This run uses the ASAP7 PDK with modified .lib files. The gates' delay, capacitance and power values were changed, so the results differ from those of the original ASAP7. The other PDK files (.lef, .gds, wire RC) are unchanged.

**src/rtl/pipe_stage_buf.sv**
```systemverilog
// pipe_stage_buf - elastic pipeline-stage register for inter-stage
// boundaries (IF/ID, ID/EX, EX/MEM).
//
// Holds an opaque payload bundle behind a valid/ready handshake. With
// SKID=1 a second (skid) entry lets in_rdy come straight from a register,
// so no combinational path runs from out_rdy back to in_rdy. With SKID=0
// the stage is a single entry whose in_rdy passes out_rdy through.
// stall freezes everything; flush (when not stalled) empties the stage.
//
// Ports:
//   clk        clock
//   reset      synchronous, active-low reset
//   in_en      upstream payload valid
//   in_rdy     stage can accept this cycle
//   in_data    upstream payload
//   stall      freeze: no transfer in or out, all state held
//   flush      discard all held entries
//   out_en     output payload valid
//   out_rdy    downstream accepts
//   out_data   output payload (NOP_DATA whenever out_en=0)
//   occupancy  number of valid entries (0..2)
//   bubble_cnt cycles where downstream was ready but nothing was offered
//   flush_cnt  flushes that actually discarded something
module pipe_stage_buf #(
    parameter int                 DATA_W   = 96,
    parameter logic [DATA_W-1:0]  NOP_DATA = {DATA_W{1'b0}},
    parameter int                 SKID     = 1,
    parameter int                 CNT_W    = 16
) (
    input  logic              clk,
    input  logic              reset,
    input  logic              in_en,
    output logic              in_rdy,
    input  logic [DATA_W-1:0] in_data,
    input  logic              stall,
    input  logic              flush,
    output logic              out_en,
    input  logic              out_rdy,
    output logic [DATA_W-1:0] out_data,
    output logic [1:0]        occupancy,
    output logic [CNT_W-1:0]  bubble_cnt,
    output logic [CNT_W-1:0]  flush_cnt
);

    localparam logic [CNT_W-1:0] CNT_ONE = CNT_W'(1);
    localparam logic [CNT_W-1:0] CNT_MAX = {CNT_W{1'b1}};

    logic              main_valid;
    logic [DATA_W-1:0] main_data;
    logic              skid_valid;
    logic [DATA_W-1:0] skid_data;
    logic              move_ok;
    logic              in_xfer;
    logic              out_xfer;
    logic              bubble_hit;

    // Any transfer, in either direction, needs the stage to be neither
    // frozen nor being flushed.
    assign move_ok    = !stall && !flush;
    assign in_xfer    = in_en && in_rdy;
    assign out_xfer   = main_valid && out_rdy && move_ok;
    assign bubble_hit = out_rdy && !main_valid && move_ok;

    // The main entry is always the one presented downstream; keeping its
    // data at NOP_DATA when empty makes out_data a plain register output.
    assign out_en    = main_valid;
    assign out_data  = main_data;
    assign occupancy = {1'b0, main_valid} + {1'b0, skid_valid};

    // With a skid entry, ready only depends on whether the skid slot is
    // free, which is registered. Without one, an occupied main entry can
    // still accept if it is draining this same cycle.
    always_comb begin
        if (SKID != 0) begin
            in_rdy = !skid_valid && move_ok;
        end else begin
            in_rdy = (!main_valid || out_rdy) && move_ok;
        end
    end

    // Entry movement and counters. Stall freezes the whole block, which is
    // why it takes priority over flush. The skid entry is only ever filled
    // while main is held, so it is always the older of any incoming data
    // and refills main first to keep FIFO order.
    always_ff @(posedge clk) begin
        if (!reset) begin
            main_valid <= 1'b0;
            main_data  <= NOP_DATA;
            skid_valid <= 1'b0;
            skid_data  <= NOP_DATA;
            bubble_cnt <= '0;
            flush_cnt  <= '0;
        end else if (!stall) begin
            if (flush) begin
                main_valid <= 1'b0;
                main_data  <= NOP_DATA;
                skid_valid <= 1'b0;
                skid_data  <= NOP_DATA;
                if ((main_valid || skid_valid) && (flush_cnt != CNT_MAX)) begin
                    flush_cnt <= flush_cnt + CNT_ONE;
                end
            end else begin
                if (bubble_hit && (bubble_cnt != CNT_MAX)) begin
                    bubble_cnt <= bubble_cnt + CNT_ONE;
                end
                if (!main_valid || out_xfer) begin
                    if (skid_valid) begin
                        main_valid <= 1'b1;
                        main_data  <= skid_data;
                        skid_valid <= 1'b0;
                        skid_data  <= NOP_DATA;
                    end else if (in_xfer) begin
                        main_valid <= 1'b1;
                        main_data  <= in_data;
                    end else begin
                        main_valid <= 1'b0;
                        main_data  <= NOP_DATA;
                    end
                end else if (in_xfer) begin
                    // Only reachable with SKID=1: main is held, park the
                    // new entry in the skid slot.
                    skid_valid <= 1'b1;
                    skid_data  <= in_data;
                end
            end
        end
    end

endmodule

```
**config.mk**
```make
export PLATFORM = asap7
export DESIGN_NAME = pipe_stage_buf
export DESIGN_NICKNAME = d
export VERILOG_FILES = /design/src/rtl/pipe_stage_buf.sv
export SDC_FILE = /design/constraint.sdc
export NUM_CORES = 1
export LEC_CHECK = 0
export ABC_CLOCK_PERIOD_IN_PS = 660
export BUFFER_PORTS_ARGS = -buffer_cell BUFx2_ASAP7_75t_R
export CORE_MARGIN = 1
export CORE_UTILIZATION = 57
export CORNER = WC
export DETAILED_ROUTE_END_ITERATION = 8
export PLACE_DENSITY = 0.83
export SYNTH_ARGS = -nofsm -noshare
export SYNTH_HDL_FRONTEND = slang
export SYNTH_SLANG_ARGS = --single-unit
export WC_NLDM_LIB_FILES = /design/modified/asap7sc7p5t_AO_RVT_SS_nldm_211120.lib /design/modified/asap7sc7p5t_INVBUF_RVT_SS_nldm_220122.lib /design/modified/asap7sc7p5t_OA_RVT_SS_nldm_211120.lib /design/modified/asap7sc7p5t_SIMPLE_RVT_SS_nldm_211120.lib /design/modified/asap7sc7p5t_SEQ_RVT_SS_nldm_220123.lib
```
**constraint.sdc**
```tcl
# times in ps, capacitances in fF
create_clock -name clk -period 660 [get_ports clk]
set_input_delay 33 -clock clk [delete_from_list [all_inputs] [get_ports clk]]
set_output_delay 33 -clock clk [all_outputs]
set_load 3 [all_outputs]
```
**asap7_excerpts/config.mk**
```make
# Excerpt of asap7/config.mk
# A value set with ?= is a default, which the design's own settings replace.
export DONT_USE_CELLS          = *x1p*_ASAP7* *xp*_ASAP7*
export DONT_USE_CELLS          += SDF* ICG*
export MIN_ROUTING_LAYER       ?= M2
export MIN_CLK_ROUTING_LAYER   ?= M4
export MAX_ROUTING_LAYER       ?= M7
```
**asap7_excerpts/tech.lef**
```lef
# Excerpt of asap7/lef/asap7_tech_1x_201209.lef
LAYER M1
  TYPE ROUTING ;
  DIRECTION VERTICAL ;
  PITCH 0.036 ;
  WIDTH 0.018 ;
END M1
LAYER M2
  TYPE ROUTING ;
  DIRECTION HORIZONTAL ;
  WIDTH 0.018 ;
  PITCH 0.045 0.036 ;
END M2
LAYER M3
  TYPE ROUTING ;
  DIRECTION VERTICAL ;
  PITCH 0.036 ;
  WIDTH 0.018 ;
END M3
LAYER M4
  TYPE ROUTING ;
  DIRECTION HORIZONTAL ;
  PITCH 0.048 ;
  WIDTH 0.024 ;
END M4
LAYER M5
  TYPE ROUTING ;
  DIRECTION VERTICAL ;
  PITCH 0.048 ;
  WIDTH 0.024 ;
END M5
LAYER M6
  TYPE ROUTING ;
  DIRECTION HORIZONTAL ;
  PITCH 0.064 ;
  WIDTH 0.032 ;
END M6
LAYER M7
  TYPE ROUTING ;
  DIRECTION VERTICAL ;
  PITCH 0.064 ;
  WIDTH 0.032 ;
  TYPE ROUTING ;
  DIRECTION VERTICAL ;
END M7
# Excerpt of asap7/lef/asap7sc7p5t_28_R_1x_220121a.lef
SITE asap7sc7p5t
  CLASS CORE ;
  SIZE 0.054 BY 0.270 ;
END asap7sc7p5t
```
**asap7_excerpts/setRC.tcl**
```tcl
# Excerpt of asap7/setRC.tcl
# kohm/um and fF/um, for estimates until the routed wires are extracted.
set_layer_rc -layer M2 -resistance 4.62311E-02 -capacitance 1.84542E-01
set_layer_rc -layer M3 -resistance 3.63251E-02 -capacitance 1.53955E-01
set_layer_rc -layer M4 -resistance 2.03083E-02 -capacitance 1.89434E-01
set_layer_rc -layer M5 -resistance 1.93005E-02 -capacitance 1.71593E-01
set_layer_rc -layer M6 -resistance 1.18619E-02 -capacitance 1.76146E-01
set_layer_rc -layer M7 -resistance 1.25311E-02 -capacitance 1.47030E-01
set_wire_rc -signal -resistance 3.23151E-02 -capacitance 1.73323E-01
set_wire_rc -clock -resistance 5.13971E-02 -capacitance 1.44549E-01
```
**asap7_excerpts/modified/cells.lib**
```liberty
/* modified .lib: these are not the original PDK's values */
/* Excerpt of the modified library that the flow read. Cells: for some kinds of gate, the type with
   the most instances after synthesis of the first run. Some cells of the worst setup path after
   synthesis of the first run are included. Delay tables are given for some arcs of that path, cut
   to the rows and columns near its slews and loads. Further tables are examples, with their first
   few index points only. Units and nominal conditions, the same in each file, are given once. Other
   cells, attributes and tables are omitted. */
/* /design/modified/asap7sc7p5t_AO_RVT_SS_nldm_211120.lib (modified) */
library (asap7sc7p5t_AO_RVT_SS_nldm_211120) {
  delay_model : table_lookup;
  capacitive_load_unit (1,ff);
  leakage_power_unit : "1pW";
  time_unit : "1ps";
  voltage_unit : "1V";
  nom_voltage : 0.63;
  lu_table_template (delay_template_7x7_x1) {
    variable_1 : input_net_transition;
    variable_2 : total_output_net_capacitance;
  }
  power_lut_template (power_template_7x7_x1) {
    variable_1 : input_transition_time;
    variable_2 : total_output_net_capacitance;
  }
  cell (AO22x1_ASAP7_75t_R) {
    area : 0.13122;
    leakage_power () {
      value : 1872.55;
    }
    pin (Y) {
      direction : output;
      function : "(A1 * A2) + (B1 * B2)";
      timing () {
        related_pin : "A1";
        timing_sense : positive_unate;
        timing_type : combinational;
        cell_rise (delay_template_7x7_x1) {
          index_1 ("5, 10");
          index_2 ("0.72, 1.44");
          values ( \
            "35.5728, 42.1984", \
            "37.1558, 43.7808" \
          );
        }
      }
      internal_power () {
        related_pin : "B2";
        when : "(!A1 * !A2 * B1)";
        rise_power (power_template_7x7_x1) {
          index_1 ("5, 10");
          index_2 ("0.72, 1.44, 2.88");
          values ( \
            "0.0832052, 0.086309, 0.0889958", \
            "0.0816337, 0.0845474, 0.0872777" \
          );
        }
      }
    }
    pin (A1) {
      direction : input;
      capacitance : 0.451639;
    }
    pin (A2) {
      direction : input;
      capacitance : 0.494883;
    }
    pin (B1) {
      direction : input;
      capacitance : 0.480753;
    }
    pin (B2) {
      direction : input;
      capacitance : 0.513995;
    }
  }
}
/* /design/modified/asap7sc7p5t_INVBUF_RVT_SS_nldm_220122.lib (modified) */
library (asap7sc7p5t_INVBUF_RVT_SS_nldm_211120) {
  lu_table_template (delay_template_7x7_x1) {
    variable_1 : input_net_transition;
    variable_2 : total_output_net_capacitance;
  }
  power_lut_template (power_template_7x7_x1) {
    variable_1 : input_transition_time;
    variable_2 : total_output_net_capacitance;
  }
  cell (BUFx2_ASAP7_75t_R) {
    area : 0.0729;
    leakage_power () {
      value : 2206.5;
    }
    pin (Y) {
      direction : output;
      function : "A";
    }
    pin (A) {
      direction : input;
      capacitance : 0.67871;
    }
  }
  cell (BUFx6f_ASAP7_75t_R) {
    area : 0.1458;
    pin (Y) {
      direction : output;
      function : "A";
      timing () {
        related_pin : "A";
        timing_sense : positive_unate;
        timing_type : combinational;
        cell_rise (delay_template_7x7_x1) {
          index_1 ("40, 80");
          index_2 ("2.88, 5.76, 11.52, 23.04, 46.08");
          values ( \
            "33.3329, 37.1398, 44.0346, 56.9826, 82.4485", \
            "42.8025, 46.8078, 53.8005, 66.7992, 92.318" \
          );
        }
      }
    }
    pin (A) {
      direction : input;
      capacitance : 1.49978;
    }
  }
  cell (INVx1_ASAP7_75t_R) {
    area : 0.04374;
    leakage_power () {
      value : 1145.6;
    }
    pin (Y) {
      direction : output;
      function : "!A";
      timing () {
        related_pin : "A";
        timing_sense : negative_unate;
        timing_type : combinational;
        cell_rise (delay_template_7x7_x1) {
          index_1 ("5, 10");
          index_2 ("0.72, 1.44");
          values ( \
            "8.74371, 12.8685", \
            "10.3008, 14.4541" \
          );
        }
      }
      internal_power () {
        related_pin : "A";
        rise_power (power_template_7x7_x1) {
          index_1 ("5, 10");
          index_2 ("0.72, 1.44");
          values ( \
            "0.0872493, 0.0885962", \
            "0.0847552, 0.086675" \
          );
        }
      }
    }
    pin (A) {
      direction : input;
      capacitance : 0.758183;
    }
  }
}
/* /design/modified/asap7sc7p5t_OA_RVT_SS_nldm_211120.lib (modified) */
library (asap7sc7p5t_OA_RVT_SS_nldm_211120) {
  lu_table_template (delay_template_7x7_x1) {
    variable_1 : input_net_transition;
    variable_2 : total_output_net_capacitance;
  }
  cell (OA21x2_ASAP7_75t_R) {
    area : 0.10206;
    leakage_power () {
      value : 2121.33;
    }
    pin (Y) {
      direction : output;
      function : "(A1 * B) + (A2 * B)";
      timing () {
        related_pin : "A2";
        timing_sense : positive_unate;
        timing_type : combinational;
        cell_rise (delay_template_7x7_x1) {
          index_1 ("10, 20, 40, 80");
          index_2 ("1.44, 2.88, 5.76");
          values ( \
            "45.1498, 53.5668, 68.2431", \
            "49.9154, 58.2468, 72.896", \
            "59.0792, 67.3747, 81.9768", \
            "73.2402, 81.6842, 96.5977" \
          );
        }
      }
    }
    pin (A1) {
      direction : input;
      capacitance : 0.543785;
    }
    pin (A2) {
      direction : input;
      capacitance : 0.575499;
    }
    pin (B) {
      direction : input;
      capacitance : 0.563504;
    }
  }
  cell (OA31x2_ASAP7_75t_R) {
    area : 0.2187;
    pin (Y) {
      direction : output;
      function : "(A1 * B1) + (A2 * B1) + (A3 * B1)";
      timing () {
        related_pin : "A2";
        timing_sense : positive_unate;
        timing_type : combinational;
        cell_rise (delay_template_7x7_x1) {
          index_1 ("10, 20, 40");
          index_2 ("1.44, 2.88, 5.76");
          values ( \
            "56.1626, 65.164, 80.4952", \
            "60.6551, 69.6728, 85.0002", \
            "70.6942, 79.6866, 94.8164" \
          );
        }
      }
    }
    pin (A1) {
      direction : input;
      capacitance : 0.870419;
    }
    pin (A2) {
      direction : input;
      capacitance : 0.874934;
    }
    pin (A3) {
      direction : input;
      capacitance : 1.06434;
    }
    pin (B1) {
      direction : input;
      capacitance : 0.494127;
    }
  }
}
/* /design/modified/asap7sc7p5t_SIMPLE_RVT_SS_nldm_211120.lib (modified) */
library (asap7sc7p5t_SIMPLE_RVT_SS_nldm_211120) {
  lu_table_template (delay_template_7x7_x1) {
    variable_1 : input_net_transition;
    variable_2 : total_output_net_capacitance;
  }
  cell (AND3x1_ASAP7_75t_R) {
    area : 0.08748;
    leakage_power () {
      value : 1326.86;
    }
    pin (Y) {
      direction : output;
      function : "(A * B * C)";
      timing () {
        related_pin : "C";
        timing_sense : positive_unate;
        timing_type : combinational;
        cell_rise (delay_template_7x7_x1) {
          index_1 ("20, 40, 80, 160");
          index_2 ("0.72, 1.44");
          values ( \
            "53.1909, 61.5265", \
            "58.552, 66.9199", \
            "67.2245, 75.8269", \
            "80.4701, 89.4751" \
          );
        }
      }
    }
    pin (A) {
      direction : input;
      capacitance : 0.707782;
    }
    pin (B) {
      direction : input;
      capacitance : 0.659362;
    }
    pin (C) {
      direction : input;
      capacitance : 0.658342;
    }
  }
  cell (NAND2x1_ASAP7_75t_R) {
    area : 0.08748;
    leakage_power () {
      value : 1040.3;
    }
    pin (Y) {
      direction : output;
      function : "(!A) + (!B)";
      timing () {
        related_pin : "A";
        timing_sense : negative_unate;
        timing_type : combinational;
        cell_rise (delay_template_7x7_x1) {
          index_1 ("5, 10");
          index_2 ("0.72, 1.44");
          values ( \
            "12.9827, 17.0994", \
            "14.4088, 18.5608" \
          );
        }
      }
    }
    pin (A) {
      direction : input;
      capacitance : 0.924899;
    }
    pin (B) {
      direction : input;
      capacitance : 0.924444;
    }
  }
  cell (NOR2x1_ASAP7_75t_R) {
    area : 0.08748;
    leakage_power () {
      value : 1122.6;
    }
    pin (Y) {
      direction : output;
      function : "(!A * !B)";
    }
    pin (A) {
      direction : input;
      capacitance : 0.977813;
    }
    pin (B) {
      direction : input;
      capacitance : 0.99388;
    }
  }
  cell (NOR2x2_ASAP7_75t_R) {
    area : 0.1458;
    pin (Y) {
      direction : output;
      function : "(!A * !B)";
      timing () {
        related_pin : "A";
        timing_sense : negative_unate;
        timing_type : combinational;
        cell_rise (delay_template_7x7_x1) {
          index_1 ("80, 160");
          index_2 ("1.44, 2.88");
          values ( \
            "31.4847, 39.951", \
            "36.8222, 48.1191" \
          );
        }
      }
    }
    pin (A) {
      direction : input;
      capacitance : 1.88254;
    }
    pin (B) {
      direction : input;
      capacitance : 2.00431;
    }
  }
  cell (OR3x1_ASAP7_75t_R) {
    area : 0.08748;
    leakage_power () {
      value : 1406.04;
    }
    pin (Y) {
      direction : output;
      function : "(A) + (B) + (C)";
      timing () {
        related_pin : "A";
        timing_sense : positive_unate;
        timing_type : combinational;
        cell_rise (delay_template_7x7_x1) {
          index_1 ("5, 10");
          index_2 ("0.72, 1.44, 2.88");
          values ( \
            "16.5557, 20.7498, 28.7867", \
            "18.0566, 22.2713, 30.346" \
          );
        }
      }
    }
    pin (A) {
      direction : input;
      capacitance : 0.785326;
    }
    pin (B) {
      direction : input;
      capacitance : 0.730591;
    }
    pin (C) {
      direction : input;
      capacitance : 0.731336;
    }
  }
  cell (XNOR2x2_ASAP7_75t_R) {
    area : 0.16038;
    leakage_power () {
      value : 2951.96;
    }
    pin (Y) {
      direction : output;
      function : "(A * B) + (!A * !B)";
      timing () {
        related_pin : "A";
        timing_sense : positive_unate;
        timing_type : combinational;
        when : "B";
        cell_rise (delay_template_7x7_x1) {
          index_1 ("5, 10, 20");
          index_2 ("1.44, 2.88, 5.76");
          values ( \
            "36.4153, 43.1357, 54.7475", \
            "37.9265, 44.6494, 56.2622", \
            "40.9051, 47.6156, 59.2321" \
          );
        }
      }
    }
    pin (A) {
      direction : input;
      capacitance : 1.01948;
    }
    pin (B) {
      direction : input;
      capacitance : 0.970434;
    }
  }
}
/* /design/modified/asap7sc7p5t_SEQ_RVT_SS_nldm_220123.lib (modified) */
library (asap7sc7p5t_SEQ_RVT_SS_nldm_220123) {
  lu_table_template (delay_template_7x7) {
    variable_1 : input_net_transition;
    variable_2 : total_output_net_capacitance;
  }
  power_lut_template (passive_power_template_7x1) {
    variable_1 : input_transition_time;
  }
  cell (DFFHQNx1_ASAP7_75t_R) {
    area : 0.2916;
    leakage_power () {
      value : 2707.49;
    }
    pin (QN) {
      direction : output;
      function : "IQN";
      timing () {
        related_pin : "CLK";
        timing_sense : non_unate;
        timing_type : rising_edge;
        cell_fall (delay_template_7x7) {
          index_1 ("5, 10");
          index_2 ("5.76, 11.52");
          values ( \
            "119.212, 153.219", \
            "121.204, 155.205" \
          );
        }
      }
    }
    pin (CLK) {
      direction : input;
      capacitance : 0.598495;
      internal_power () {
        when : "(!D * !QN)";
        fall_power (passive_power_template_7x1) {
          index_1 ("5, 10, 20");
          values ( \
            "0.541562, 0.539039, 0.534122" \
          );
        }
      }
    }
    pin (D) {
      direction : input;
      capacitance : 0.703133;
    }
    ff (IQN,IQNN) {
      clocked_on : "CLK";
      next_state : "!D";
    }
  }
}
```
(results with the modified .lib)
* Word level (Yosys, flattened, before mapping)
Cells that the tools add are included.
Widths: inputs -> output; s select.
** Word-level totals
- Bits of input ports :: 102
- Register bits after elaboration :: 226
** Cells by class
- Add/sub/neg operators :: 3
- Bitwise gates (word level) :: 2
- Equal/unequal tests :: 3
- Reduce and logical (&&, ||, !) cells :: 22
- Mux-type cells :: 15
** Operator list (count)
- $mux 96 :: 8
- $add 16x1->16 const B :: 2
- $ne 16x16->1 const B :: 2
- $logic_and 1x1->1 :: 9
- $reduce_and 3->1 :: 3
- $mux 1 :: 7
- $logic_not 1->1 :: 4
- $reduce_and 2->1 :: 2
- $ne 3x3->1 const B :: 1
- $reduce_bool 3->1 :: 1
- $add 1x1->2 :: 1
- $logic_or 1x1->1 :: 2
- $not 1->1 :: 2
- $reduce_bool 2->1 :: 1

* Longest topological paths before layout
Gate-level depths: netlist of the first run.
- Word-level depth :: 8
- Depth in mapped cells :: 8
- Mapped depth without buffers :: 5

* Worst setup path before layout of the first run
OpenSTA, ideal clock, no wires.
- Path kind :: reg-to-reg
- Start point :: register main_valid (netlist: out_en)
- End point :: register skid_data[55]
- Stages on the path, launching flop included :: 8
- Clock period less this slack :: 524.1 ps
- Setup time :: 32.7 ps
- Path slack :: 135.9 ps
- Required time :: 627.3 ps
- Data arrival time :: 491.4 ps
- Path through :: DFFHQNx1 NOR2x2 AND3x1 OA31x2 BUFx6f BUFx6f AND3x1 OA21x2
** Between the ends
- Longest elaborated chain between the ends :: 5
- Elaborated cells between the ends (all ways) :: 9
** RTL lines
- from (decl) :: RTL line 48 : logic main_valid;
- from (signal assigned) :: RTL line 87 : main_valid <= 1'b0;
- from (signal assigned) :: RTL line 95 : main_valid <= 1'b0;
- from (signal assigned) :: RTL line 108 : main_valid <= 1'b1;
- $logic_and 1x1->1 (2 in a row) :: RTL line 61 : assign out_xfer = main_valid && out_rdy && move_ok;
- $logic_or 1x1->1 * :: RTL line 106 : if (!main_valid || out_xfer) begin
- $ne 3x3->1 (no line) (tied with other cells)
- $reduce_and 3->1 (no line) / $mux 96 (equally long branches)
- to (signal assigned) :: RTL line 123 : skid_data <= in_data;
- to (decl) :: RTL line 51 : logic [DATA_W-1:0] skid_data;
Mark *: on every way between the ends. The rest lies on a longest branch, timed or not.
A chain may end at the register's enable or synchronous reset.

* Final worst setup path of the first run
- Start point :: register main_valid (netlist: out_en)
- End point :: register skid_data[36]
Same word-level chain as after synthesis.

* Use of the excerpt's cells after synthesis of the first run
** Cells by type
- INVx1 :: count 230, total area 10.060 um^2
- DFFHQNx1 :: count 226, total area 65.902 um^2
- AND3x1 :: count 114, total area 9.973 um^2
- NOR2x1 :: count 102, total area 8.923 um^2
- OA21x2 :: count 98, total area 10.002 um^2
- AO22x1 :: count 97, total area 12.728 um^2
- BUFx2 :: count 79, total area 5.759 um^2
- OR3x1 :: count 13, total area 1.137 um^2
- BUFx6f :: count 11, total area 1.604 um^2
- NAND2x1 :: count 7, total area 0.612 um^2
- XNOR2x2 :: count 6, total area 0.962 um^2
- OA31x2 :: count 1, total area 0.219 um^2
- NOR2x2 :: count 1, total area 0.146 um^2
- other types (16) :: count 282, total area 29.189 um^2
- all cells :: count 1267, total area 157.216 um^2

* Cell delays on the worst setup path before layout of the first run
OpenSTA, ideal clock, no wires.
** Start of the path
- Path kind :: reg-to-reg
- Launch clock arrival :: 0.0 ps
** Arc by arc
- DFFHQNx1 :: timing arc CLK->QN, edges rise->fall, input slew 0.0 ps, fanout 7, load 7.92 fF, arc delay 130.0 ps, output arrival 130.0 ps
- NOR2x2 :: timing arc A->Y, edges fall->rise, input slew 110.4 ps, fanout 2, load 1.65 fF, arc delay 34.9 ps, output arrival 164.9 ps
- AND3x1 :: timing arc C->Y, edges rise->rise, input slew 41.9 ps, fanout 1, load 0.87 fF, arc delay 60.7 ps, output arrival 225.5 ps
- OA31x2 :: timing arc A2->Y, edges rise->rise, input slew 34.9 ps, fanout 3, load 2.97 fF, arc delay 77.6 ps, output arrival 303.1 ps
- BUFx6f :: timing arc A->Y, edges rise->rise, input slew 46.0 ps, fanout 10, load 14.29 fF, arc delay 48.6 ps, output arrival 351.7 ps
- BUFx6f :: timing arc A->Y, edges rise->rise, input slew 41.2 ps, fanout 10, load 6.58 fF, arc delay 38.4 ps, output arrival 390.2 ps
- AND3x1 :: timing arc C->Y, edges rise->rise, input slew 22.9 ps, fanout 1, load 0.58 fF, arc delay 52.3 ps, output arrival 442.5 ps
- OA21x2 :: timing arc A2->Y, edges rise->rise, input slew 27.1 ps, fanout 1, load 0.70 fF, arc delay 48.9 ps, output arrival 491.4 ps
** At the end point
- Data arrival time :: 491.4 ps
- Required time :: 627.3 ps
- Path slack :: 135.9 ps

(results with the modified .lib)
==> results.rst, run 1 <==
.. list-table::
   :header-rows: 1

   * - Metric
     - Value
   * - Floorplan die height
     - 18.6 µm
   * - Overall Power
     - 0.769 mW
   * - Detail-routed via count per cell
     - 7.38
   * - Leakage power figure
     - 2790 nW
   * - Data required, critical path
     - 781 ps
   * - Depth of the CTS H-tree
     - 1
   * - Cell types with the largest area share after synthesis
     - DFFHQNx1, AO22x1, AO32x1
   * - Net Sw Frac
     - 0.228
   * - Final standard cell utilization of the core
     - 0.700
   * - Portion of total power attributed to sequential cells
     - 0.503
   * - Critical path's slowest cell
     - DFFHQNx1
   * - Crit path capture type
     - register
   * - Total CTS buffers
     - 25
   * - Critical path startpoint category
     - register
   * - Power density over cell area
     - 4020 nW/µm²
   * - Yosys synthesis warning count
     - 1
   * - Total core area
     - 273 µm²
   * - Fraction of registers with async set/reset
     - 0
   * - Initial detailed-routing violation count
     - 439
   * - Predominant post-synthesis flop cell
     - DFFHQNx1
   * - FMAX
     - 1.62 GHz
   * - Cell area after synthesis
     - 157 µm²
   * - Cell internal pwr
     - 0.590 mW
   * - Top cell by count, worst path
     - AND3x1
   * - Endpoint arrival time on the critical path
     - 738 ps
   * - Ratio of cells with drive above 1 in the final layout
     - 0.434
   * - Cts-stage hold buffer count
     - 195
   * - Final weighted congestion of routability-driven global placement
     - 0.537
   * - Area Overhead vs Synth
     - 21.5%
   * - Start-to-end type of the worst setup path
     - register to register
   * - I/O pin count
     - 234
   * - Die ar.
     - 346 µm²
   * - Average detailed-routed wire length per instance
     - 2.09 µm
   * - Avg Cell Area, Syn
     - 0.124 µm²
   * - Least-Margin Pin Slew
     - 336 ps
   * - Gr usage total
     - 0.126
   * - Crit Path Max Fanout
     - 98
   * - Maximum Capacitance Violations
     - 0
   * - Post-Route WL
     - 3690 µm
   * - Layout Skew
     - 13.2 ps
   * - Post-synthesis cell type with the largest combined area
     - DFFHQNx1
   * - FILL cells
     - 1246
   * - Period utilization
     - 0.935
   * - Final setup violation count
     - 0
   * - Net Switching
     - 0.176 mW
   * - Cell breakdown of the critical path
     - NOR2x2 > AND3x1 > OA31x2 > BUFx10 > AND3x1 > OA21x2
   * - Comb pwr share
     - 0.097
   * - Remaining global-route overflow
     - 0
   * - Antenna violation net count after detailed routing
     - 0
   * - Placement Rows
     - 61
   * - Violated checks
     - slew limit
   * - Largest net degree at the start of global routing
     - 124
   * - Worst-skew pair later-pin latency
     - 155 ps
   * - Input/output buffers
     - 233
   * - Sequential share of the synthesized area
     - 0.419
   * - Maximum buffer depth of the clock tree
     - 3
   * - Worst hold-check path type
     - primary input to register
   * - Most numerous cell types in the synthesized netlist
     - INVx1, DFFHQNx1, AND3x1
   * - Crit path time final
     - 617 ps
   * - Result of the run
     - finished with violations
   * - Final number of hold-violating endpoints
     - 0
   * - Post-layout net count
     - 1731
   * - Kind of cell with the highest combined delay on the critical path
     - simple AND/OR/NAND/NOR gates
   * - Cell variety after synth
     - 29
   * - Post-Route Setup TNS
     - 0 ps
   * - Diodes inserted
     - 0
   * - Via count of the first global-routing pass
     - 12.2k
   * - DRC violation count after routing
     - 0
   * - DP HPWL
     - 2110 µm
   * - Final Max Tran Viols
     - 27
   * - Count of instances resized after the clock tree is built
     - 0
   * - Buffer and inverter count on the worst path
     - 1
   * - Seq cells post-synth
     - 226
   * - Unrepaired setup endpoints after global routing
     - false
   * - Worst-case headroom to the max-slew limit
     - -0.0489
   * - Maximum ir drop on the vdd rail
     - 3.64 mV
   * - Share of total power in the clock network
     - 0.400
   * - CTS sink cnt
     - 226
   * - Largest stage delay on the critical path
     - 107 ps
   * - Reg clk slew, reported paths
     - 30 ps
   * - Floorplan die width
     - 18.6 µm
   * - Detailed-route via count
     - 13.0k
   * - Post-CTS setup buffers
     - 0
   * - Leading cell type by number of instances after synthesis
     - INVx1
   * - Clock tree from TritonCTS
     - built
   * - Router iterations before antenna repair
     - 4
   * - Proportion of netlist area held by the largest area contributor
     - 0.419
   * - Global-route wire length before repair
     - 5870 µm
   * - Clock root buffer
     - BUFx4
   * - Effective utilization at floorplan
     - 0.576
   * - Post-synthesis cell count
     - 1267
   * - Syn Nets
     - 1369
flip-flops by register name, summed over array words and instances, names as in the netlist:
| register | flops |
|---|---|
| bubble_cnt | 16 |
| flush_cnt | 16 |
| out_en | 1 |
| out_data | 96 |
| skid_data | 96 |
| skid_valid | 1 |
cell type report:
type                            instances  area, µm²  area share
Clock buffer                           41       6.04      0.0316
Inverter                              231       10.2      0.0532
Multi-Input combinational cell        704       72.4       0.379
Sequential cell                       226       65.9       0.345
Tap cell                              122       3.56      0.0186
Timing Repair Buffer                  441       33.0       0.172
layout by cell type, fill, tap and decap left out:
cell	n
BUFx4f	5
XOR2x2	1
BUFx4	4
AND2x2	104
OA21x2	98
INVx1	229
OR3x1	13
BUFx10	3
INVx3	2
AOI21x1	4
BUFx3	2
BUFx5	2
OR2x6	1
BUFx6f	4
BUFx8	23
OR5x1	6
AO32x1	97
OA211x2	8
NOR2x1	102
AND3x1	114
AO21x1	4
XNOR2x2	6
NAND2x1	7
BUFx2	438
AO22x1	97
AND4x1	1
OAI21x1	15
NOR3x1	5
OR2x2	9
OR4x1	9
DFFHQNx1	226
BUFx24	1
NAND3x1	1
NOR2x2	1
OA31x2	1
worst reg2reg max path, stage by stage (launching register included):
cell,delay [ps]
DFFHQNx1,107
NOR2x2,31
AND3x1,60
OA31x2,79
BUFx10,66
AND3x1,186
OA21x2,56
path summary, 6_finish.rpt:
path	startpoint	end	slack [ps]	cells past startpoint
hold / removal	reset	flush_cnt[14]$_SDFFE_PN0P_	12	3
setup reg to reg	out_en$_SDFFE_PN0P_	skid_data[36]$_SDFFE_PN0P_	43	6
setup / recovery	out_en$_SDFFE_PN0P_	skid_data[36]$_SDFFE_PN0P_	43	6
hold reg to reg	flush_cnt[15]$_SDFFE_PN0P_	flush_cnt[15]$_SDFFE_PN0P_	110	1
routing by layer:
layer	vias up	routed length, µm	part of all wire	global-route usage
M1	4995	-	-	-
M2	6796	1300	0.35	0.293
M3	1053	1740	0.47	0.255
M4	174	488	0.13	0.0350
M5	0	158	0.043	0.0313
M6	0	0	0	0
M7	-	0	0	0
through the flow:
| step | area (µm²) | hold WS (ps) | instances | setup WS [ps] |
|---|---|---|---|---|
| final | 191 | 12.0 | 1765 | 42.9 |
| after global routing | 191 | 5.61 | 1765 | 43.0 |
| after global placement | 171 | 104 | 1529 | 123 |
| after floorplan | 157 | 77.3 | 1267 | 136 |
| after CTS | 191 | 7.84 | 1765 | 67.7 |
| after detailed placement | 171 | 109 | 1529 | 115 |
cell families after synthesis:
| family | count (synthesis) | synth area share |
|---|---|---|
| flops | 226 | 0.419 |
| buf+inv | 337 | 0.120 |
| xor+xnor | 7 | 0.00714 |
| compound gates | 324 | 0.240 |
| simple gates | 373 | 0.213 |
power by group through the flow:
stage	Combinational [mW]	Sequential, mW	Clock (mW)
floorplan	0.0409	0.401	0
CTS	0.0737	0.387	0.308
global placement	0.0535	0.401	0
finish	0.0745	0.387	0.308
detailed placement	0.0536	0.401	0
global route	0.0771	0.386	0.318
No activity file was read; power rests on OpenSTA's default activity.
==> run 2: changes to the inputs <==
==> constraint.sdc (replaced) <==
# times in ps, capacitances in fF
create_clock -name clk -period 660 [get_ports clk]
set_input_delay 132 -clock clk [delete_from_list [all_inputs] [get_ports clk]]
set_output_delay 132 -clock clk [all_outputs]
set_load 3 [all_outputs]
(results with the modified .lib)
==> run 2 against run 1 <==
The flow still finishes with violations (slew limit). Combinational power shrank 26%. Total power shrank 1.9%. Via count fell by 8.5%. Clock power increased by 1%. Non-clock buffer count decreased by 195. Clock skew grew 0.64 ps. Register-to-register slack got worse by 16 ps. Die area unchanged. Largest cell class unchanged. Largest power group unchanged.
==> results.rst, run 2 (synthesized netlist as in run 1, its figures left out) <==
.. list-table::
   :header-rows: 1

   * - Metric
     - Value
   * - Maximum buffer depth of the clock tree
     - 3 (unchanged)
   * - Depth of the CTS H-tree
     - 1 (unchanged)
   * - Die ar.
     - 346 µm² (unchanged)
   * - Gr usage total
     - 0.114 (-0.0111)
   * - Hold Crit Start
     - in_data[74]
   * - Clock root buffer
     - BUFx4
   * - Final Cell Area
     - 178 µm² (-7.0%)
   * - Maximum Capacitance Violations
     - 0 (unchanged)
   * - Worst hold-check path type
     - primary input to register
   * - DRC violation count after routing
     - 0 (unchanged)
   * - Post-CTS setup buffers
     - 0 (unchanged)
   * - Initial detailed-routing violation count
     - 415 (-5.5%)
   * - Total core area
     - 273 µm² (unchanged)
   * - Net Switching
     - 0.174 mW (-1.1%)
   * - Wire length on M3
     - 1550 µm (-11%)
   * - Average detailed-routed wire length per instance
     - 2.14 µm (+2.4%)
   * - R2r worst-path depth
     - 6 (unchanged)
   * - Final Max Tran Viols
     - 46 (+70%)
   * - Final cell count without fillers
     - 1574 (-11%)
   * - Leakage power figure
     - 2610 nW (-6.6%)
   * - Antenna violation net count after detailed routing
     - 0 (unchanged)
   * - Clock tree from TritonCTS
     - built
   * - I/O pin count
     - 234 (unchanged)
   * - Share of total power in the clock network
     - 0.414 (+0.014)
   * - Via count of the first global-routing pass
     - 11.2k (-8.4%)
   * - Remaining global-route overflow
     - 0 (unchanged)
   * - Portion of total power attributed to sequential cells
     - 0.512 (+0.009)
   * - Overall Power
     - 0.754 mW (-1.9%)
   * - Critical path startpoint category
     - register
   * - Data required, critical path
     - 781 ps (about the same)
   * - Floorplan die width
     - 18.6 µm (unchanged)
   * - Placement Rows
     - 61 (unchanged)
   * - Violated checks
     - slew limit
   * - Count of instances resized after the clock tree is built
     - 0 (unchanged)
   * - Post-Route WL
     - 3370 µm (-8.6%)
   * - Ratio of cells with drive above 1 in the final layout
     - 0.360 (-0.0745)
   * - Worst-skew pair later-pin latency
     - 155 ps (about the same)
   * - Input/output buffers
     - 233 (unchanged)
   * - Layout Skew
     - 13.8 ps (+0.637 ps)
   * - Router iterations before antenna repair
     - 4 (unchanged)
   * - Worst-case headroom to the max-slew limit
     - -0.0318 (+0.0171)
   * - Least-Margin Pin Slew
     - 330 ps (-5.48 ps)
   * - Most frequent cells in the layout
     - BUFx2, INVx1, DFFHQNx1, AND3x1, AND2x2
   * - Total cell area at the placement stage
     - 171 µm² (+0.34%)
   * - Largest net degree at the start of global routing
     - 129 (+4.0%)
   * - Result of the run
     - finished with violations
   * - Detailed-route via count
     - 11.9k (-8.5%)
   * - Most frequent standard cell in the layout excluding fill and tap cells
     - BUFx2
   * - Diodes inserted
     - 0 (unchanged)
   * - Cts-stage hold buffer count
     - 0 (-100%)
   * - Final setup violation count
     - 0 (unchanged)
   * - FMAX
     - 1.58 GHz (-2.5%)
   * - Post-layout net count
     - 1536 (-11%)
   * - Final number of hold-violating endpoints
     - 0 (unchanged)
   * - FF-to-FF End
     - skid_data[46]$_SDFFE_PN0P_
   * - Power density over cell area
     - 4240 nW/µm² (+5.5%)
   * - Worst hold path depth
     - 3 (unchanged)
   * - Hold Crit Endpoint
     - skid_data[74]$_SDFFE_PN0P_
   * - Register-to-Register Setup Slack
     - 27 ps (-16 ps)
   * - Worst-case hold slack
     - 59.7 ps (+47.7 ps)
   * - Detail-routed via count per cell
     - 7.57 (+2.6%)
   * - Crit path time final
     - 633 ps (+15.7 ps)
   * - Start-to-end type of the worst setup path
     - register to register
   * - Comb pwr share
     - 0.073 (-0.024)
   * - Final weighted congestion of routability-driven global placement
     - 0.543 (+1.1%)
   * - Cell internal pwr
     - 0.578 mW (-2.1%)
   * - Endpoint arrival time on the critical path
     - 754 ps (+16 ps)
   * - M2 layer wirelength in the final routing
     - 1200 µm (-7.6%)
   * - Floorplan die height
     - 18.6 µm (unchanged)
   * - Crit Path Max Fanout
     - 100 (+2.0%)
   * - Minimum setup slack in the final design
     - 27.2 ps (-15.7 ps)
   * - Highest Signal Layer
     - M6
   * - DP HPWL
     - 2030 µm (-3.9%)
   * - Area Overhead vs Synth
     - 13.0%
   * - Launch instance of the worst register-to-register path
     - out_en$_SDFFE_PN0P_
   * - Global-route wire length before repair
     - 5360 µm (-8.6%)
   * - Post-placement setup slack
     - 59.9 ps (-55.0 ps)
   * - Reg clk slew, reported paths
     - 33 ps (+3 ps)
   * - Crit path capture type
     - register
   * - Net Sw Frac
     - 0.230 (+0.00178)
   * - Final standard cell utilization of the core
     - 0.651 (-0.0488)
   * - Maximum ir drop on the vdd rail
     - 3.35 mV (-8.0%)
   * - Unrepaired setup endpoints after global routing
     - false
   * - Effective utilization at floorplan
     - 0.576 (unchanged)
   * - Placed cell count
     - 1529 (unchanged)
   * - Post-Route Setup TNS
     - 0 ps (unchanged)
   * - Total CTS buffers
     - 25 (unchanged)
   * - Total M4 wirelength after detailed routing
     - 466 µm (-4.5%)
   * - Period utilization
     - 0.959 (+0.0238)
   * - FILL cells
     - 1387 (+11%)
   * - CTS sink cnt
     - 226 (unchanged)
## run 2: changes by cell type in the layout (fill, tap and decap cells not counted), moves of 2 or more
cell	change
BUFx6f	-2
BUFx4f	+4
BUFx5	-2
BUFx2	-197
BUFx3	+2
## run 2: how the worst max path moves through the flow
stage                            start                    endpoint  slack (ps)  cells past startpoint
2_1_floorplan      out_en$_SDFFE_PN0P_  skid_data[55]$_SDFFE_PN0P_         136                      7
3_3_place_gp                     stall   out_data[32]$_SDFFE_PN0P_          61                      7
3_5_place_dp                     stall   out_data[60]$_SDFFE_PN0P_          60                      7
4_1_cts        skid_valid$_SDFFE_PN0P_                      in_rdy          14                      4
5_1_grt        skid_valid$_SDFFE_PN0P_                      in_rdy          11                      4
6_report           out_en$_SDFFE_PN0P_  skid_data[46]$_SDFFE_PN0P_          27                      6
## run 2: final cells by class
| class | count | area [µm²] | share of cell area |
|---|---|---|---|
| multi-input cells | 704 | 72.4 | 0.408 |
| flip-flops and latches | 226 | 65.9 | 0.371 |
| repair buffers | 246 | 19.4 | 0.109 |
| inverters | 231 | 10.2 | 0.0572 |
| clock buffers | 44 | 6.20 | 0.0349 |
| well taps | 122 | 3.56 | 0.0200 |
| clock inverters | 1 | 0.102 | 0.000574 |
## run 2: critical path, stage by stage, from the launching register on
cell	delay (ps)
DFFHQNx1	107
NOR2x2	31
AND3x1	59
OA31x2	92
BUFx24	62
AND3x1	98
OA21x2	54
## run 2: power by group through the flow
stage	registers [mW]	logic, mW	clock network, mW
2_1_floorplan	0.401	0.0409	0
3_3_place_gp	0.401	0.0549	0
3_5_place_dp	0.401	0.0549	0
4_1_cts	0.387	0.0551	0.314
5_1_grt	0.386	0.0576	0.325
6_report	0.386	0.0554	0.312
## run 2: routing by layer
metal	global-route usage	vias up
M1	-	4609
M2	0.272	6208
M3	0.221	928
M4	0.0386	161
M5	0.0308	2
M6	0	0
M7	0	-
==> run 3: changes to the inputs <==
- ABC_AREA: not set -> 1
- CORE_UTILIZATION: 57 -> 40
- PLACE_DENSITY: 0.83 -> not set
(results with the modified .lib)
==> run 3 against run 2 <==
Sequential power increased by 6.7%. Count of clock-buffer cells in the layout down 21. Largest power group unchanged. Non-clock buffer count grew 22. Design area is 23% higher. Critical path depth shrank 3. Worst setup slack better by 16 ps. Utilization shrank 20 points. Synthesized cell count is 31% higher. Flip-flop and latch count stayed put. Clock skew shrank 3.1 ps. The run now ends clean. Worst hold slack lost 4.2 ps. Wire length increased by 24%.
==> results.rst, run 3 <==
.. list-table::
   :header-rows: 1

   * - Metric
     - Value
   * - Maximum Capacitance Violations
     - 0 (unchanged)
   * - Power density over cell area
     - 3790 nW/µm² (-11%)
   * - Fraction of registers with async set/reset
     - 0 (unchanged)
   * - Highest Signal Layer
     - M5
   * - Top cell by count, worst path
     - NOR2x1
   * - Ratio of cells with drive above 1 in the final layout
     - 0.198 (-0.161)
   * - Endpoint arrival time on the critical path
     - 485 ps (-269 ps)
   * - Register-to-Register Setup Slack
     - 81 ps (+53 ps)
   * - Total CTS buffers
     - 14 (-44%)
   * - Predominant post-synthesis flop cell
     - DFFHQNx1
   * - Effective utilization at floorplan
     - 0.405 (-0.171)
   * - Via count of the first global-routing pass
     - 12.7k (+13%)
   * - Net Switching
     - 0.222 mW (+28%)
   * - Most frequent cells in the layout
     - NAND2x1, BUFx2, INVx1, DFFHQNx1, NAND3x1
   * - Cts-stage hold buffer count
     - 0 (unchanged)
   * - Clock root buffer
     - BUFx8
   * - Diodes inserted
     - 0 (unchanged)
   * - Worst-skew pair later-pin latency
     - 129 ps (-26 ps)
   * - Maximum ir drop on the vdd rail
     - 3.82 mV (+14%)
   * - Router iterations before antenna repair
     - 4 (unchanged)
   * - Cell internal pwr
     - 0.600 mW (+3.8%)
   * - Detail-routed via count per cell
     - 6.54 (-14%)
   * - Start-to-end type of the worst setup path
     - register to output pin
   * - Crit path capture type
     - output pin
   * - Cell area after synthesis
     - 195 µm² (+24%)
   * - DP HPWL
     - 2920 µm (+44%)
   * - Leakage power figure
     - 2780 nW (+6.6%)
   * - Leading cell type by number of instances after synthesis
     - NAND2x1
   * - Total M4 wirelength after detailed routing
     - 310 µm (-33%)
   * - Count of instances resized after the clock tree is built
     - 0 (unchanged)
   * - Floorplan die height
     - 24.1 µm (+29%)
   * - Wire length on M3
     - 1990 µm (+28%)
   * - Post-Route Setup TNS
     - 0 ps (unchanged)
   * - Net Sw Frac
     - 0.269 (+0.0391)
   * - I/O pin count
     - 234 (unchanged)
   * - M2 layer wirelength in the final routing
     - 1760 µm (+46%)
   * - Data required, critical path
     - 528 ps (-253 ps)
   * - Critical path's slowest cell
     - DFFHQNx3
   * - Largest family of logic cells by synthesized area
     - simple AND/OR/NAND/NOR gates
   * - Input/output buffers
     - 233 (unchanged)
   * - Launch instance of the worst register-to-register path
     - skid_valid$_SDFFE_PN0P_
   * - Storage cell area
     - 65.9 µm² (about the same)
   * - Crit path time final
     - 617 ps (-15.5 ps)
   * - CTS sink cnt
     - 226 (unchanged)
   * - Post-synthesis cell count
     - 1655 (+31%)
   * - Final Max Tran Viols
     - 0 (-100%)
   * - Largest stage delay on the critical path
     - 189 ps (+81 ps)
   * - Least-Margin Pin Slew
     - 308 ps (-21.9 ps)
   * - Area of the multi-input gates
     - 107 µm² (+48%)
   * - Average detailed-routed wire length per instance
     - 2.09 µm (-2.3%)
   * - Unrepaired setup endpoints after global routing
     - false
   * - R2r worst-path depth
     - 10 (+4)
   * - Post-Route WL
     - 4200 µm (+24%)
   * - Yosys synthesis warning count
     - 1 (unchanged)
   * - Period utilization
     - 0.935 (-0.0235)
   * - DRC violation count after routing
     - 0 (unchanged)
   * - Share of synthesized cell area in and, or, nand and nor gates
     - 0.410 (+0.197)
   * - Die ar.
     - 580 µm² (+67%)
   * - Post-synthesis share of cell area spent on full adders, half adders and majority gates
     - 0 (unchanged)
   * - Fraction of synthesized cell area in xor and xnor cells
     - 0.0115 (+0.00438)
   * - Largest net degree at the start of global routing
     - 99 (-23%)
   * - Worst-case headroom to the max-slew limit
     - 0.0367 (+0.0685)
   * - Portion of total power attributed to sequential cells
     - 0.499 (-0.013)
   * - FILL cells
     - 2595 (+87%)
   * - Overall Power
     - 0.825 mW (+9.4%)
   * - End point of the critical path
     - occupancy[0]
   * - Final setup violation count
     - 0 (unchanged)
   * - Comb pwr share
     - 0.133 (+0.060)
   * - Total cell area at the placement stage
     - 213 µm² (+24%)
   * - Floorplan die width
     - 24.1 µm (+29%)
   * - FF-to-FF End
     - skid_data[40]$_SDFFE_PN0P_
   * - Global-route wire length before repair
     - 6550 µm (+22%)
   * - Worst hold-check path type
     - primary input to register
   * - Cell types with the largest area share after synthesis
     - DFFHQNx1, NAND2x1, NAND3x1
   * - Final Cell Area
     - 218 µm² (+23%)
   * - Final weighted congestion of routability-driven global placement
     - 0.542 (about the same)
   * - FMAX
     - 1.62 GHz (+2.5%)
   * - Proportion of netlist area held by the largest area contributor
     - 0.338 (-0.0811)
   * - Total core area
     - 482 µm² (+76%)
   * - Remaining global-route overflow
     - 0 (unchanged)
   * - Post-CTS setup buffers
     - 0 (unchanged)
   * - Clock tree from TritonCTS
     - built
   * - Reg clk slew, reported paths
     - 29 ps (-4 ps)
   * - Seq cells post-synth
     - 226 (unchanged)
   * - Cell variety after synth
     - 23 (-21%)
   * - Placement Rows
     - 81 (+33%)
   * - Share of total power in the clock network
     - 0.368 (-0.046)
   * - Post-layout net count
     - 1938 (+26%)
   * - Gr usage total
     - 0.0860 (-0.0285)
   * - Maximum buffer depth of the clock tree
     - 3 (unchanged)
   * - Kind of cell with the highest combined delay on the critical path
     - flip-flops
   * - Post-synthesis cell type with the largest combined area
     - DFFHQNx1
   * - Layout Skew
     - 10.7 ps (-3.12 ps)
   * - Crit Path Max Fanout
     - 25 (-75%)
   * - Most frequent standard cell in the layout excluding fill and tap cells
     - NAND2x1
   * - Timing startpoint of the critical path
     - skid_valid$_SDFFE_PN0P_
   * - Area Overhead vs Synth
     - 11.7%
   * - Synthesized-area fraction occupied by ao, oa, aoi and oai cells
     - 0.130 (-0.111)
   * - Critical path startpoint category
     - register
   * - Cell breakdown of the critical path
     - NOR2x1 > NOR2x1 > BUFx2
   * - Antenna violation net count after detailed routing
     - 0 (unchanged)
   * - Avg Cell Area, Syn
     - 0.118 µm² (-5.1%)
   * - Detailed-route via count
     - 13.1k (+10%)
   * - Result of the run
     - complete, no violations
   * - Worst-case hold slack
     - 55.5 ps (-4.16 ps)
   * - Sequential share of the synthesized area
     - 0.338 (-0.0811)
   * - Buffer and inverter count on the worst path
     - 1 (unchanged)
   * - Most numerous cell types in the synthesized netlist
     - NAND2x1, INVx1, DFFHQNx1
   * - Final number of hold-violating endpoints
     - 0 (unchanged)
   * - Initial detailed-routing violation count
     - 208 (-50%)
   * - Number of stages on the worst setup path
     - 3 (-3)
   * - Depth of the CTS H-tree
     - 1 (unchanged)
   * - Syn Nets
     - 1757 (+28%)
[run 3: changes by cell type in the layout (fill, tap and decap cells not counted), sizes merged, moves of 59 or more]
cell / before / now
NAND3: 1 / 127
AOI21: 4 / 120
AO21: 4 / 64
AND2: 104 / 3
OA21: 98 / 0
NAND2: 7 / 534
INV: 232 / 291
AND3: 114 / 0
AO22: 97 / 0
AO32: 97 / 0
[run 3: per-stage QoR]
step	util	std cells	setup WS, ps
after global placement	0.441	1983	102
final	0.452	2006	42.7
after global routing	0.452	2006	19.2
after floorplan	-	1655	153
after CTS	0.452	2006	39.1
after detailed placement	0.441	1983	98.5
[run 3: cell type report]
cell class,instances,area share
Clock buffer,23,0.0238
Tap cell,162,0.0217
Sequential cell,226,0.303
Clock inverter,1,0.000335
Multi-Input combinational cell,1036,0.493
Inverter,290,0.0619
Timing Repair Buffer,268,0.0961
[run 3: power groups by stage]
stage | Sequential, mW | Clock (mW) | Combinational [mW]
2_1_floorplan | 0.424 | 0 | 0.0888
3_3_place_gp | 0.425 | 0 | 0.110
5_1_grt | 0.412 | 0.317 | 0.116
3_5_place_dp | 0.425 | 0 | 0.111
4_1_cts | 0.412 | 0.308 | 0.111
6_report | 0.412 | 0.303 | 0.110
[run 3: tightest hold or removal path, delay by kind of cell]
kind / cells / cell delay, ps
buffers and inverters: 2 / 36
AND/OR/NAND/NOR: 3 / 42
[run 3: worst min path at each step]
stage	start	end	depth (start not counted)	slack (ps)
2_1_floorplan	flush_cnt[13]$_SDFFE_PN0P_	flush_cnt[13]$_SDFFE_PN0P_	1	91
3_3_place_gp	flush_cnt[13]$_SDFFE_PN0P_	flush_cnt[13]$_SDFFE_PN0P_	1	95
3_5_place_dp	flush_cnt[13]$_SDFFE_PN0P_	flush_cnt[13]$_SDFFE_PN0P_	1	95
4_1_cts	in_data[26]	skid_data[26]$_SDFFE_PN0P_	5	51
5_1_grt	in_data[41]	skid_data[41]$_SDFFE_PN0P_	5	50
6_report	in_data[7]	skid_data[7]$_SDFFE_PN0P_	5	56
[run 3: per-layer routing]
layer  global-route usage  vias up
M1                      -     5375
M2                  0.205     7043
M3                  0.174      550
M4                 0.0213      145
M5                 0.0187        0
M6                      0        0
M7                      0        -
[run 3: logic make-up after synthesis]
family                 count (synthesis)
buffers and inverters                393
AO/OA/AOI/OAI                        222
XOR/XNOR                              14
flip-flops                           226
AND/OR/NAND/NOR                      800
